### src/rtl/regfile_wr_arbiter.sv
// Write-port arbiter for the 32x32 MIPS register file: zeroes r1..r31 after reset,
// then shares the single write port between write-back (A) and the MDU/load unit (B).
module regfile_wr_arbiter #(
  parameter int STARVE_MAX = 4
) (
  input  logic        clk,
  input  logic        rst,
  input  logic        wb_valid,
  input  logic [4:0]  wb_addr,
  input  logic [31:0] wb_data,
  output logic        wb_ready,
  input  logic        mdu_valid,
  input  logic [4:0]  mdu_addr,
  input  logic [31:0] mdu_data,
  output logic        mdu_ready,
  output logic [4:0]  Rd_addr,
  output logic [31:0] Rd_data,
  output logic        RegWrite,
  output logic        init_done
);
  typedef enum logic {CLEAR, RUN} state_e;

  localparam logic [3:0] SMAX = 4'(STARVE_MAX);

  state_e      state_q;
  logic [4:0]  cnt_q;
  logic [3:0]  starve_q, starve_d;
  logic [4:0]  rd_addr_q;
  logic [31:0] rd_data_q;
  logic        regwrite_q, init_done_q;
  logic        grant_a, grant_b;
  logic [4:0]  sel_addr;
  logic [31:0] sel_data;

  // Grants depend only on valids, state and starvation count, never on ready.
  always_comb begin
    grant_a = 1'b0;
    grant_b = 1'b0;
    if (state_q == RUN) begin
      if (mdu_valid && starve_q == SMAX) grant_b = 1'b1;
      else if (wb_valid)                 grant_a = 1'b1;
      else if (mdu_valid)                grant_b = 1'b1;
    end
  end

  always_comb begin
    starve_d = starve_q;
    if (!mdu_valid || grant_b)  starve_d = 4'd0;
    else if (starve_q != SMAX)  starve_d = starve_q + 4'd1;
  end

  assign sel_addr = grant_b ? mdu_addr : wb_addr;
  assign sel_data = grant_b ? mdu_data : wb_data;

  always_ff @(posedge clk or posedge rst) begin
    if (rst) begin
      state_q     <= CLEAR;
      cnt_q       <= 5'd1;
      starve_q    <= 4'd0;
      rd_addr_q   <= 5'd0;
      rd_data_q   <= 32'd0;
      regwrite_q  <= 1'b0;
      init_done_q <= 1'b0;
    end else begin
      case (state_q)
        CLEAR: begin
          regwrite_q <= 1'b1;
          rd_addr_q  <= cnt_q;
          rd_data_q  <= 32'd0;
          cnt_q      <= cnt_q + 5'd1;
          if (cnt_q == 5'd31) begin
            state_q     <= RUN;
            init_done_q <= 1'b1;
          end
        end
        RUN: begin
          starve_q <= starve_d;
          if (grant_a || grant_b) begin
            rd_addr_q  <= sel_addr;
            rd_data_q  <= sel_data;
            // r0 is hardwired zero: accept the request but drop the write.
            regwrite_q <= (sel_addr != 5'd0);
          end else begin
            regwrite_q <= 1'b0;
          end
        end
        default: state_q <= CLEAR;
      endcase
    end
  end

  assign wb_ready  = grant_a;
  assign mdu_ready = grant_b;
  assign Rd_addr   = rd_addr_q;
  assign Rd_data   = rd_data_q;
  assign RegWrite  = regwrite_q;
  assign init_done = init_done_q;
endmodule

### config.mk
export PLATFORM = asap7
export DESIGN_NAME = regfile_wr_arbiter
export DESIGN_NICKNAME = d
export VERILOG_FILES = /design/src/rtl/regfile_wr_arbiter.sv
export SDC_FILE = /design/constraint.sdc
export NUM_CORES = 1
export LEC_CHECK = 0
export ABC_CLOCK_PERIOD_IN_PS = 350
export BUFFER_PORTS_ARGS = -buffer_cell BUFx2_ASAP7_75t_R
export CORE_MARGIN = 1
export CORE_UTILIZATION = 54
export CORNER = TC
export CTS_CLUSTER_DIAMETER = 15
export CTS_CLUSTER_SIZE = 12
export DETAILED_ROUTE_END_ITERATION = 10
export PLACE_DENSITY_LB_ADDON = 0.12
export SLEW_MARGIN = 20
export SYNTH_ARGS = -nofsm -noshare
export SYNTH_HDL_FRONTEND = slang
export SYNTH_SLANG_ARGS = --single-unit
export TNS_END_PERCENT = 1
### constraint.sdc
# times in ps, capacitances in fF
create_clock -name clk -period 350 [get_ports clk]
set_input_delay 35 -clock clk [delete_from_list [all_inputs] [get_ports clk]]
set_output_delay 35 -clock clk [all_outputs]
set_load 1 [all_outputs]
# [Yosys cells after proc, flatten, opt, wreduce, memory -nomap -nowiden]
# Cells that the tools add are included.
[word_totals] ff_bits=49 in_bits=78 out_inout_bits=41 elab_cells=41
[classes] add_sub_neg=2 n_eq_ne=4 mux=19 bitwise_logic=1 n_reduce_logical=8
[op_table] operator="two-way mux 32 bit" count=2
[op_table] operator="one-hot mux 32 bit (2 select lines)" count=1
[op_table] operator="two-way mux 1 bit" count=10
[op_table] operator="two-way mux 5 bit" count=2
[op_table] operator="one-hot mux 5 bit (2 select lines)" count=1
[op_table] operator="two-way mux 4 bit" count=2
[op_table] operator="adder 5 x 1 -> 5 bit (second input constant)" count=1
[op_table] operator="equality test 5 bit (second input constant)" count=1
[op_table] operator="nonzero test 5 bit" count=1
[op_table] operator="adder 4 x 1 -> 4 bit (second input constant)" count=1
[op_table] operator="equality test 4 x 3 -> 1 bit (second input constant)" count=1
[op_table] operator="!= test 4 x 3 -> 1 bit (second input constant)" count=1
[op_table] operator="AND reduction 2 bit" count=2
[op_table] operator="logical OR 1 bit" count=2
[op_table] operator="!= test 2 x 1 -> 1 bit (second input constant)" count=1
[op_table] operator="one-hot mux 1 bit (2 select lines)" count=1
[op_table] operator="nonzero test 2 bit" count=1
[op_table] operator="logical AND 1 bit" count=1
[op_table] operator="logical NOT 1 bit" count=1
[op_table] operator="NOT 1 bit" count=1

# [Depth between registers and ports, before layout]
# Gate-level depths: netlist (run 1).
[depth] depth_word=8 mapped_depth=7 ltp_nobuf=5

# [Least setup slack after synthesis (run 1)]
# No wires, ideal clock.
[synth_path] path_type="reg-to-reg" start="register starve_q[0]" end="register rd_data_q[3], in the netlist Rd_data[3]" setup_time_ps=18.9 t_arrival_ps=225.5 required_time_ps=331.1 setup_slack_ps=105.6 path_stages_with_launch=8 path_buffers=2 period_less_slack_ps=244.4 cell_sequence="DFFASRHQNx1 -> AND2x4 -> AO31x2 -> NAND2x2 -> BUFx6f -> BUFx6f -> AO21x1 -> AO22x2"
[synth_via] elab_chain_cells=7 word_cells_on_any_way=11 cone_classes="2 x eq/ne; 7 x mux; 2 x reduce/logical"
[synth_rtl] item="start, declared" line_no="27" text="logic [3:0] starve_q, starve_d;"
[synth_rtl] item="start signal, assigned" line_no="77" text="starve_q <= starve_d;"
[synth_rtl] item="equality test 4 x 3 -> 1 bit (*)" line_no="40" text="if (mdu_valid && starve_q == SMAX) grant_b = 1'b1;"
[synth_rtl] item="logical AND 1 bit (*)" line_no="40"
[synth_rtl] item="two-way mux 1 bit" line_no="40"
[synth_rtl] item="two-way mux 1 bit" line_no="39" text="if (state_q == RUN) begin"
[synth_rtl] item="two-way mux 32 bit" line_no="53" text="assign sel_data = grant_b ? mdu_data : wb_data;"
[synth_rtl] item="two-way mux 32 bit" line_no="78" text="if (grant_a || grant_b) begin"
[synth_rtl] item="one-hot mux 32 bit (2 select lines)" line_no="65" text="case (state_q)"
[synth_rtl] item="end signal, assigned" line_no="80" text="rd_data_q <= sel_data;"
[synth_rtl] item="end, declared" line_no="29" text="logic [31:0] rd_data_q;"
# Mark *: on every way between the ends. The rest lies on a longest branch, timed or not. The select of a mux whose other input is x is not followed.
# A chain may end at the register's enable or synchronous reset.

# [Final worst setup path (run 1)]
[layout_path] start="register starve_q[1]" end="register regwrite_q, in the netlist RegWrite"
[layout_via] elab_chain_cells=8 word_cells_on_any_way=11 cone_classes="1 x eq/ne; 7 x mux; 3 x reduce/logical"
[layout_rtl] item="equality test 4 x 3 -> 1 bit (*)" line_no="40"
[layout_rtl] item="logical AND 1 bit (*)" line_no="40"
[layout_rtl] item="two-way mux 1 bit" line_no="40"
[layout_rtl] item="two-way mux 1 bit" line_no="39"
[layout_rtl] item="two-way mux 5 bit" line_no="52" text="assign sel_addr = grant_b ? mdu_addr : wb_addr;"
[layout_rtl] item="nonzero test 5 bit" line_no="82" text="regwrite_q <= (sel_addr != 5'd0);"
[layout_rtl] item="two-way mux 1 bit (*)" line_no="78"
[layout_rtl] item="one-hot mux 1 bit (2 select lines) (*)" line_no="65"
[layout_rtl] item="end signal, assigned" line_no="82"
[layout_rtl] item="end, declared" line_no="30" text="logic regwrite_q, init_done_q;"
# Mark *: on every way between the ends. The rest lies on a longest branch, timed or not.

==> results of run 1 <==
## cell usage in the layout, fill, tap and decap left out
cell type and instances:
AND2x2 2, NAND2x1 4, OAI21x1 2, NOR2x1 1, AO22x1 1, AO31x2 2
OR5x1 1, NAND2x2 1, INVx1 46, AOI22x1 2, AND4x1 3, XOR2x2 2
INVx2 2, AO21x1 44, OA21x2 6, AO32x1 1, BUFx2 126, OAI22x1 2
AOI211x1 1, AO221x1 1, BUFx3 5, DFFASRHQNx1 49, TIEHIx1 49, OR3x1 9
XNOR2x2 2, AO22x2 31, AND2x4 2, AND3x1 40, BUFx6f 1, OR4x1 1
## cells in the mapped netlist, drive strengths merged
cell type  instances  area share, %
OAI21              2           0.59
AO22              32             12
AND2               4            1.2
INV               48            5.3
AO221              1           0.37
NAND2              5            1.2
OR5                1           0.29
AO21              44            9.7
BUF               21            4.4
OAI22              2           0.73
AOI211             1           0.44
XNOR2              2           0.81
AOI22              2           0.73
DFFASRHQN         49             47
AND3              40            8.8
OR4                1           0.26
AO31               2            1.2
TIEHI              1           0.11
XOR2               2           0.81
OR3                9            2.0
AO32               1           0.29
OA21               6            1.5
NOR2               1           0.22
AND4               3           0.77
## worst register-to-register path, stage delays in order, from the launching register on
cell and delay [ps]:
DFFASRHQNx1 83, AND2x4 31, AO31x2 50, NAND2x2 88, OA21x2 48, OA21x2 21
## logic make-up after synthesis
| logic type | share of synthesized area [%] |
|---|---|
| XOR/XNOR | 1.61 |
| AND/OR/NAND/NOR | 14.7 |
| flip-flops | 46.6 |
| buffers and inverters | 9.74 |
| AO/OA/AOI/OAI | 27.2 |
| other | 0.110 |
## final timing paths
check | cells past startpoint | slack [ps] | endpoint
worst max-delay path | 5 | 14 | RegWrite$_DFF_PP0_
worst min-delay path | 2 | 3 | Rd_data[9]$_DFFE_PP0P_
worst max register to register | 5 | 14 | RegWrite$_DFF_PP0_
worst min register to register | 1 | 54 | init_done$_DFFE_PP0P_
max in group asynchronous | 3 | 251 | Rd_addr[4]$_DFFE_PP0P_
min in group clk | 3 | 7 | Rd_data[29]$_DFFE_PP0P_
## state kept, by name (all words and copies together) (netlist names)
signal,count
starve_q,4
cnt_q,5
RegWrite,1
Rd_addr,5
init_done,1
Rd_data,32
state_q,1
## cell type report
| cell class | count | area [sq um] | share of cell area [%] |
|---|---|---|---|
| sequential | 49 | 18.6 | 35.9 |
| multi-input combinational | 161 | 17.3 | 33.5 |
| timing repair buffer | 124 | 9.19 | 17.7 |
| tie | 49 | 2.14 | 4.14 |
| inverter | 48 | 2.13 | 4.11 |
| tap | 62 | 1.81 | 3.49 |
| clock buffer | 8 | 0.583 | 1.13 |
## per-layer routing
layer,global-route usage (%),vias to the layer above,part of all wire (%)
M7,0,-,0
M6,0,0,0
M5,5.40,2,9.5
M4,2.90,92,11
M3,18.6,264,45
M2,22.6,1728,34
M1,-,1232,-
## where the power goes
part	internal (W)	total, W	switching [W]
clock network	0.0000229	0.0000718	0.0000489
registers	0.000143	0.000151	0.00000712
logic	0.0000577	0.000110	0.0000521
total	0.000224	0.000332	0.000108
## per-stage QoR
step                      area [sq um]  power (W)  std cells  utilization (%)  hold slack, ps
after floorplan                   41.9   0.000229        328                -            53.8
after global placement            51.2   0.000264        493             71.7            56.0
after detailed placement          51.2   0.000264        493             71.7            56.3
after CTS                         51.8   0.000334        501             72.5            5.43
after global routing              51.8   0.000345        501             72.5            2.94
final                             51.8   0.000332        501             72.5            3.38
==> reports/results.tsv, run 1 <==
stage	metric	value	unit
sta	final setup vio count	0	
sta	worst rel slew slack	53.5	%
clock_network	Resized Gates After CTS	0	
sta	fin. max-slew vios	0	
global_routing	largest net degree at the start of global routing	40	
clock_network	Worst-path clk slew	40	ps
routing	number of vias per cell	6.62	
final_layout	Fill cells	396	
sta	skew final	5.62	ps
synth	YS warnings	1	
synth	sequential fraction of the synthesis area	46.6	%
final_layout	proportion of layout cells with a drive suffix above 1	41.5	%
critical_path	Worst path max stage delay	87	ps
status	status	finished, final reports clean	
global_routing	Total GRT Usage	10.0	%
clock_network	hold_buf cts	0	
power_and_ir_drop	pwr dens	6420	nW/um^2
final_layout	number of diodes	0	
synth	number of synthesized register bits	49	
critical_path	crit path launch type	flop	
die	Die Wd	10.6	microns
critical_path	slowest cell on the critical path	NAND2x2	
synth	Mapped Avg Cell Area	0.142	sq um
die	Ports	119	
critical_path	Max Fanout on Critical Path	39	
routing	vias	3318	
placement	number of I/O port buffers	118	
die	Site Rows	31	
sta	Tcrit/Tclk final	96.1	%
critical_path	critical path endpoint category	flop	
die	initial core utilization	55.8	%
min_path	Hold/Removal Path Class	primary input to async pin	
critical_path	crit path cell chain	AND2x4, AO31x2, NAND2x2, OA21x2, OA21x2	
sta	Setup TNS	0	ps
routing	routed wl M3	405	microns
routing	M2 Routed Length	307	microns
clock_network	setup repair bufs after CTS	0	
run	MaxCap Viol Count	0	
routing	routed len/inst	1.79	microns
clock_network	CTS Buf Count	5	
synth	mapped cell area	39.8	sq um
routing	DR iter-0 viols	85	
sta	min setup slack post-route	13.6	ps
die	Core ar.	71.4	sq um
clock_network	Clock Path Buffers	2	
global_routing	GRT overflow	0	
synth	Netlist cell types	30	
sta	Max Freq	2970	MHz
die	die area	112	sq um
clock_network	worst-skew pair later-pin latency	56	ps
synth	cells after synthesis	280	
critical_path	FF-to-FF Start	starve_q[1]$_DFFE_PP0P_	
clock_network	CTS tree	built	
critical_path	critical path class	flop to flop	
placement	GP Congestion	0.517	
clock_network	H-tree levels	2	
critical_path	critical path arrival	378	ps
critical_path	cell family with most CP delay	simple AND/OR/NAND/NOR gates	
routing	M4 wire length	100	microns
critical_path	Critical Path RT	391	ps
power_and_ir_drop	Max VDD drop	0.00234	V
final_layout	Area Overhead vs Synth	29.9	%
routing	number of routed nets with antenna violations	0	
routing	drt first pass iters	3	
placement	dpl hpwl	678	microns
critical_path	most used cell, CP	OA21x2	
routing	DRT Wirelength	899	microns
critical_path	worst setup path start	starve_q[1]$_DFFE_PP0P_	
global_routing	vias in the first global route	3156	
global_routing	first-pass GRT wire length	1440	microns
placement	dpl ws	50.5	ps
clock_network	Clock Tree Root	BUFx2	
sta	RSZ-0062 raised after global routing	no	
die	Die H	10.6	microns
clock_network	clock sink count	49	
sta	worst slew pin tran	149	ps
power_and_ir_drop	P_leak	33.5	nW
sta	fin crit period	336	ps
final_layout	Layout Nets	516	
sta	Fin. Hold Viols	0	
routing	# DRC	0	
critical_path	Crit path buffers/inverters	0	
(Power assumes the default switching activity.)
==> run 2, diff against run 1 <==
Settings changed: CELL_PAD_IN_SITES_DETAIL_PLACEMENT set to 0, CELL_PAD_IN_SITES_GLOBAL_PLACEMENT set to 1, CORE_UTILIZATION 54 to 42.
==> run 2 against run 1 <==
Effect of this change:
- clock skew increased by 0.48 ps
- largest power group unchanged
- hold slack gained 3.5 ps
- design area rose by 1.9%
- sequential share of layout area shrank 0.67 points
- global-route usage shrank 1.5 points
- via count increased by 1.9%
- die area up 23%
- wire length is 11% higher
- core utilization decreased by 15 points
==> reports/results.tsv, run 2 (synthesis results as in run 1) <==
stage	metric	value	unit	change
status	status	finished, final reports clean		unchanged
clock_network	clock sink count	49		unchanged
final_layout	proportion of layout cells with a drive suffix above 1	42.3	%	was 41.5%
critical_path	crit path launch type	flop		unchanged
final_layout	most frequent cells in the layout	124 x BUFx2, 49 x DFFASRHQNx1, 49 x TIEHIx1, 45 x INVx1, 44 x AO21x1		was 126 x BUFx2, 49 x DFFASRHQNx1, 49 x TIEHIx1, 46 x INVx1, 44 x AO21x1
clock_network	CTS Buf Count	5		unchanged
final_layout	max reg flops	32		unchanged
min_path	Hold/Removal Path Class	primary input to flop		was primary input to async pin
clock_network	H-tree levels	2		unchanged
sta	Fin. Hold Viols	0		unchanged
critical_path	Critical Path RT	315	ps	was 391 ps
routing	vias	3380		was 3318
die	initial core utilization	43.6	%	was 55.8%
power_and_ir_drop	pwr dens	6570	nW/um^2	was 6420 nW/um^2
routing	routed len/inst	1.93	microns	was 1.79 microns
global_routing	first-pass GRT wire length	1510	microns	was 1440 microns
power_and_ir_drop	Clock Power Share	23.2	%	was 21.6%
clock_network	Clock Path Buffers	2		unchanged
sta	final setup vio count	0		unchanged
sta	worst slew pin tran	159	ps	was 149 ps
critical_path	FF-to-FF Start	state_q$_DFF_PP0_		was starve_q[1]$_DFFE_PP0P_
die	Site Rows	35		was 31
final_layout	Layout Nets	521		was 516
sta	RSZ-0062 raised after global routing	no		unchanged
clock_network	CTS tree	built		unchanged
critical_path	critical path arrival	297	ps	was 378 ps
sta	skew final	6.10	ps	was 5.62 ps
die	Core ar.	91.3	sq um	was 71.4 sq um
global_routing	largest net degree at the start of global routing	39		was 40
critical_path	Max Fanout on Critical Path	21		was 39
routing	number of vias per cell	6.58		was 6.62
power_and_ir_drop	P_leak	34.4	nW	was 33.5 nW
die	Ports	119		unchanged
die	die area	138	sq um	was 112 sq um
critical_path	critical path class	flop to primary output		was flop to flop
placement	number of I/O port buffers	118		unchanged
run	MaxCap Viol Count	0		unchanged
sta	Max Freq	3010	MHz	was 2970 MHz
sta	Setup TNS	0	ps	unchanged
routing	DR iter-0 viols	99		was 85
critical_path	worst setup path start	starve_q[1]$_DFFE_PP0P_		unchanged
routing	drt first pass iters	2		was 3
power_and_ir_drop	sequential power share	43.1	%	was 45.3%
final_layout	number of diodes	0		unchanged
sta	worst rel slew slack	50.3	%	was 53.5%
sta	fin. max-slew vios	0		unchanged
routing	DRT Wirelength	994	microns	was 899 microns
power_and_ir_drop	internal power	0.000232	W	was 0.000224 W
power_and_ir_drop	total power	0.000346	W	was 0.000332 W
global_routing	vias in the first global route	3206		was 3156
placement	GP Congestion	0.540		was 0.517
die	Die Wd	11.7	microns	was 10.6 microns
clock_network	Worst-path clk slew	43	ps	was 40 ps
sta	Hold Slack	6.85	ps	was 3.38 ps
final_layout	most common cell after layout, fill and taps aside	BUFx2		unchanged
placement	dpl hpwl	718	microns	was 678 microns
routing	# DRC	0		unchanged
clock_network	Clock Tree Root	BUFx2		unchanged
clock_network	hold_buf cts	0		unchanged
final_layout	fin util	57.7	%	was 72.5%
global_routing	GRT overflow	0		unchanged
min_path	Hold Path Origin	wb_data[16]		
die	Die H	11.7	microns	was 10.6 microns
sta	Tcrit/Tclk final	95.0	%	was 96.1%
power_and_ir_drop	switch share	33.0	%	was 32.6%
power_and_ir_drop	Max VDD drop	0.00195	V	was 0.00234 V
power_and_ir_drop	Logic pwr share	33.7	%	was 33.1%
global_routing	Total GRT Usage	8.50	%	was 10.0%
routing	number of routed nets with antenna violations	0		unchanged
sta	fin crit period	332	ps	was 336 ps
final_layout	Area Overhead vs Synth	32.4	%	was 29.9%
clock_network	worst-skew pair later-pin latency	57	ps	was 56 ps
power_and_ir_drop	Sw Pwr	0.000114	W	was 0.000108 W
critical_path	critical path endpoint category	primary output		was flop
[run 2: cell type report]
| cell class | instances | area [sq um] |
|---|---|---|
| Clock buffer | 7 | 0.612 |
| Timing Repair Buffer | 128 | 9.59 |
| Tie cell | 49 | 2.14 |
| Clock inverter | 1 | 0.0729 |
| Fill cell | 555 | 38.6 |
| Inverter | 48 | 2.14 |
| Sequential cell | 49 | 18.6 |
| Tap cell | 70 | 2.04 |
| Multi-Input combinational cell | 162 | 17.6 |
[run 2: worst paths after layout]
| kind | to | slack (ps) | depth (start not counted) |
|---|---|---|---|
| setup reg to reg | Rd_data[11]$_DFFE_PP0P_ | 78 | 4 |
| hold / removal | Rd_data[16]$_DFFE_PP0P_ | 7 | 3 |
| max in group asynchronous | Rd_data[0]$_DFFE_PP0P_ | 244 | 3 |
| setup / recovery | mdu_ready | 18 | 6 |
| min in group asynchronous | Rd_addr[4]$_DFFE_PP0P_ | 10 | 2 |
| hold reg to reg | init_done$_DFFE_PP0P_ | 54 | 1 |
[run 2: critical path, cell delays in order (launching register included)]
cell and delay, ps:
DFFASRHQNx1 73, AND2x4 29, AO31x2 36, BUFx6f 34, NAND2x1 28, INVx1 13
BUFx2 21
[run 2: timing repair]
action                     CTS  global route
resized for setup            0             1
cloned                       0             1
setup buffers                2             0
pin swaps                    0             1
setup endpoints to repair    1             1
[run 2: per-stage QoR]
| stage | instance area, sq um | cells | worst slack [ps] |
|---|---|---|---|
| global placement | 51.6 | 503 | 62.9 |
| global route | 52.8 | 514 | 6.75 |
| detailed placement | 51.6 | 503 | 60.0 |
| CTS | 52.5 | 513 | 3.42 |
| floorplan | 41.9 | 328 | 106 |
| finish | 52.8 | 514 | 17.6 |
[run 2: per-layer routing]
| layer | vias up | wire length [microns] | track usage [%] |
|---|---|---|---|
| M3 | 256 | 445 | 16.6 |
| M6 | 0 | 0 | 0 |
| M1 | 1245 | - | - |
| M4 | 79 | 111 | 3.13 |
| M2 | 1800 | 361 | 18.6 |
| M5 | 0 | 75 | 3.45 |
| M7 | - | 0 | 0 |
[run 2: power by group through the flow]
| stage | combinational (W) | sequential (W) | clock, W |
|---|---|---|---|
| floorplan | 0.0000744 | 0.000154 | 0 |
| global placement | 0.000111 | 0.000155 | 0 |
| detailed placement | 0.000111 | 0.000155 | 0 |
| CTS | 0.000115 | 0.000149 | 0.0000813 |
| global route | 0.000123 | 0.000150 | 0.0000851 |
| finish | 0.000117 | 0.000149 | 0.0000804 |
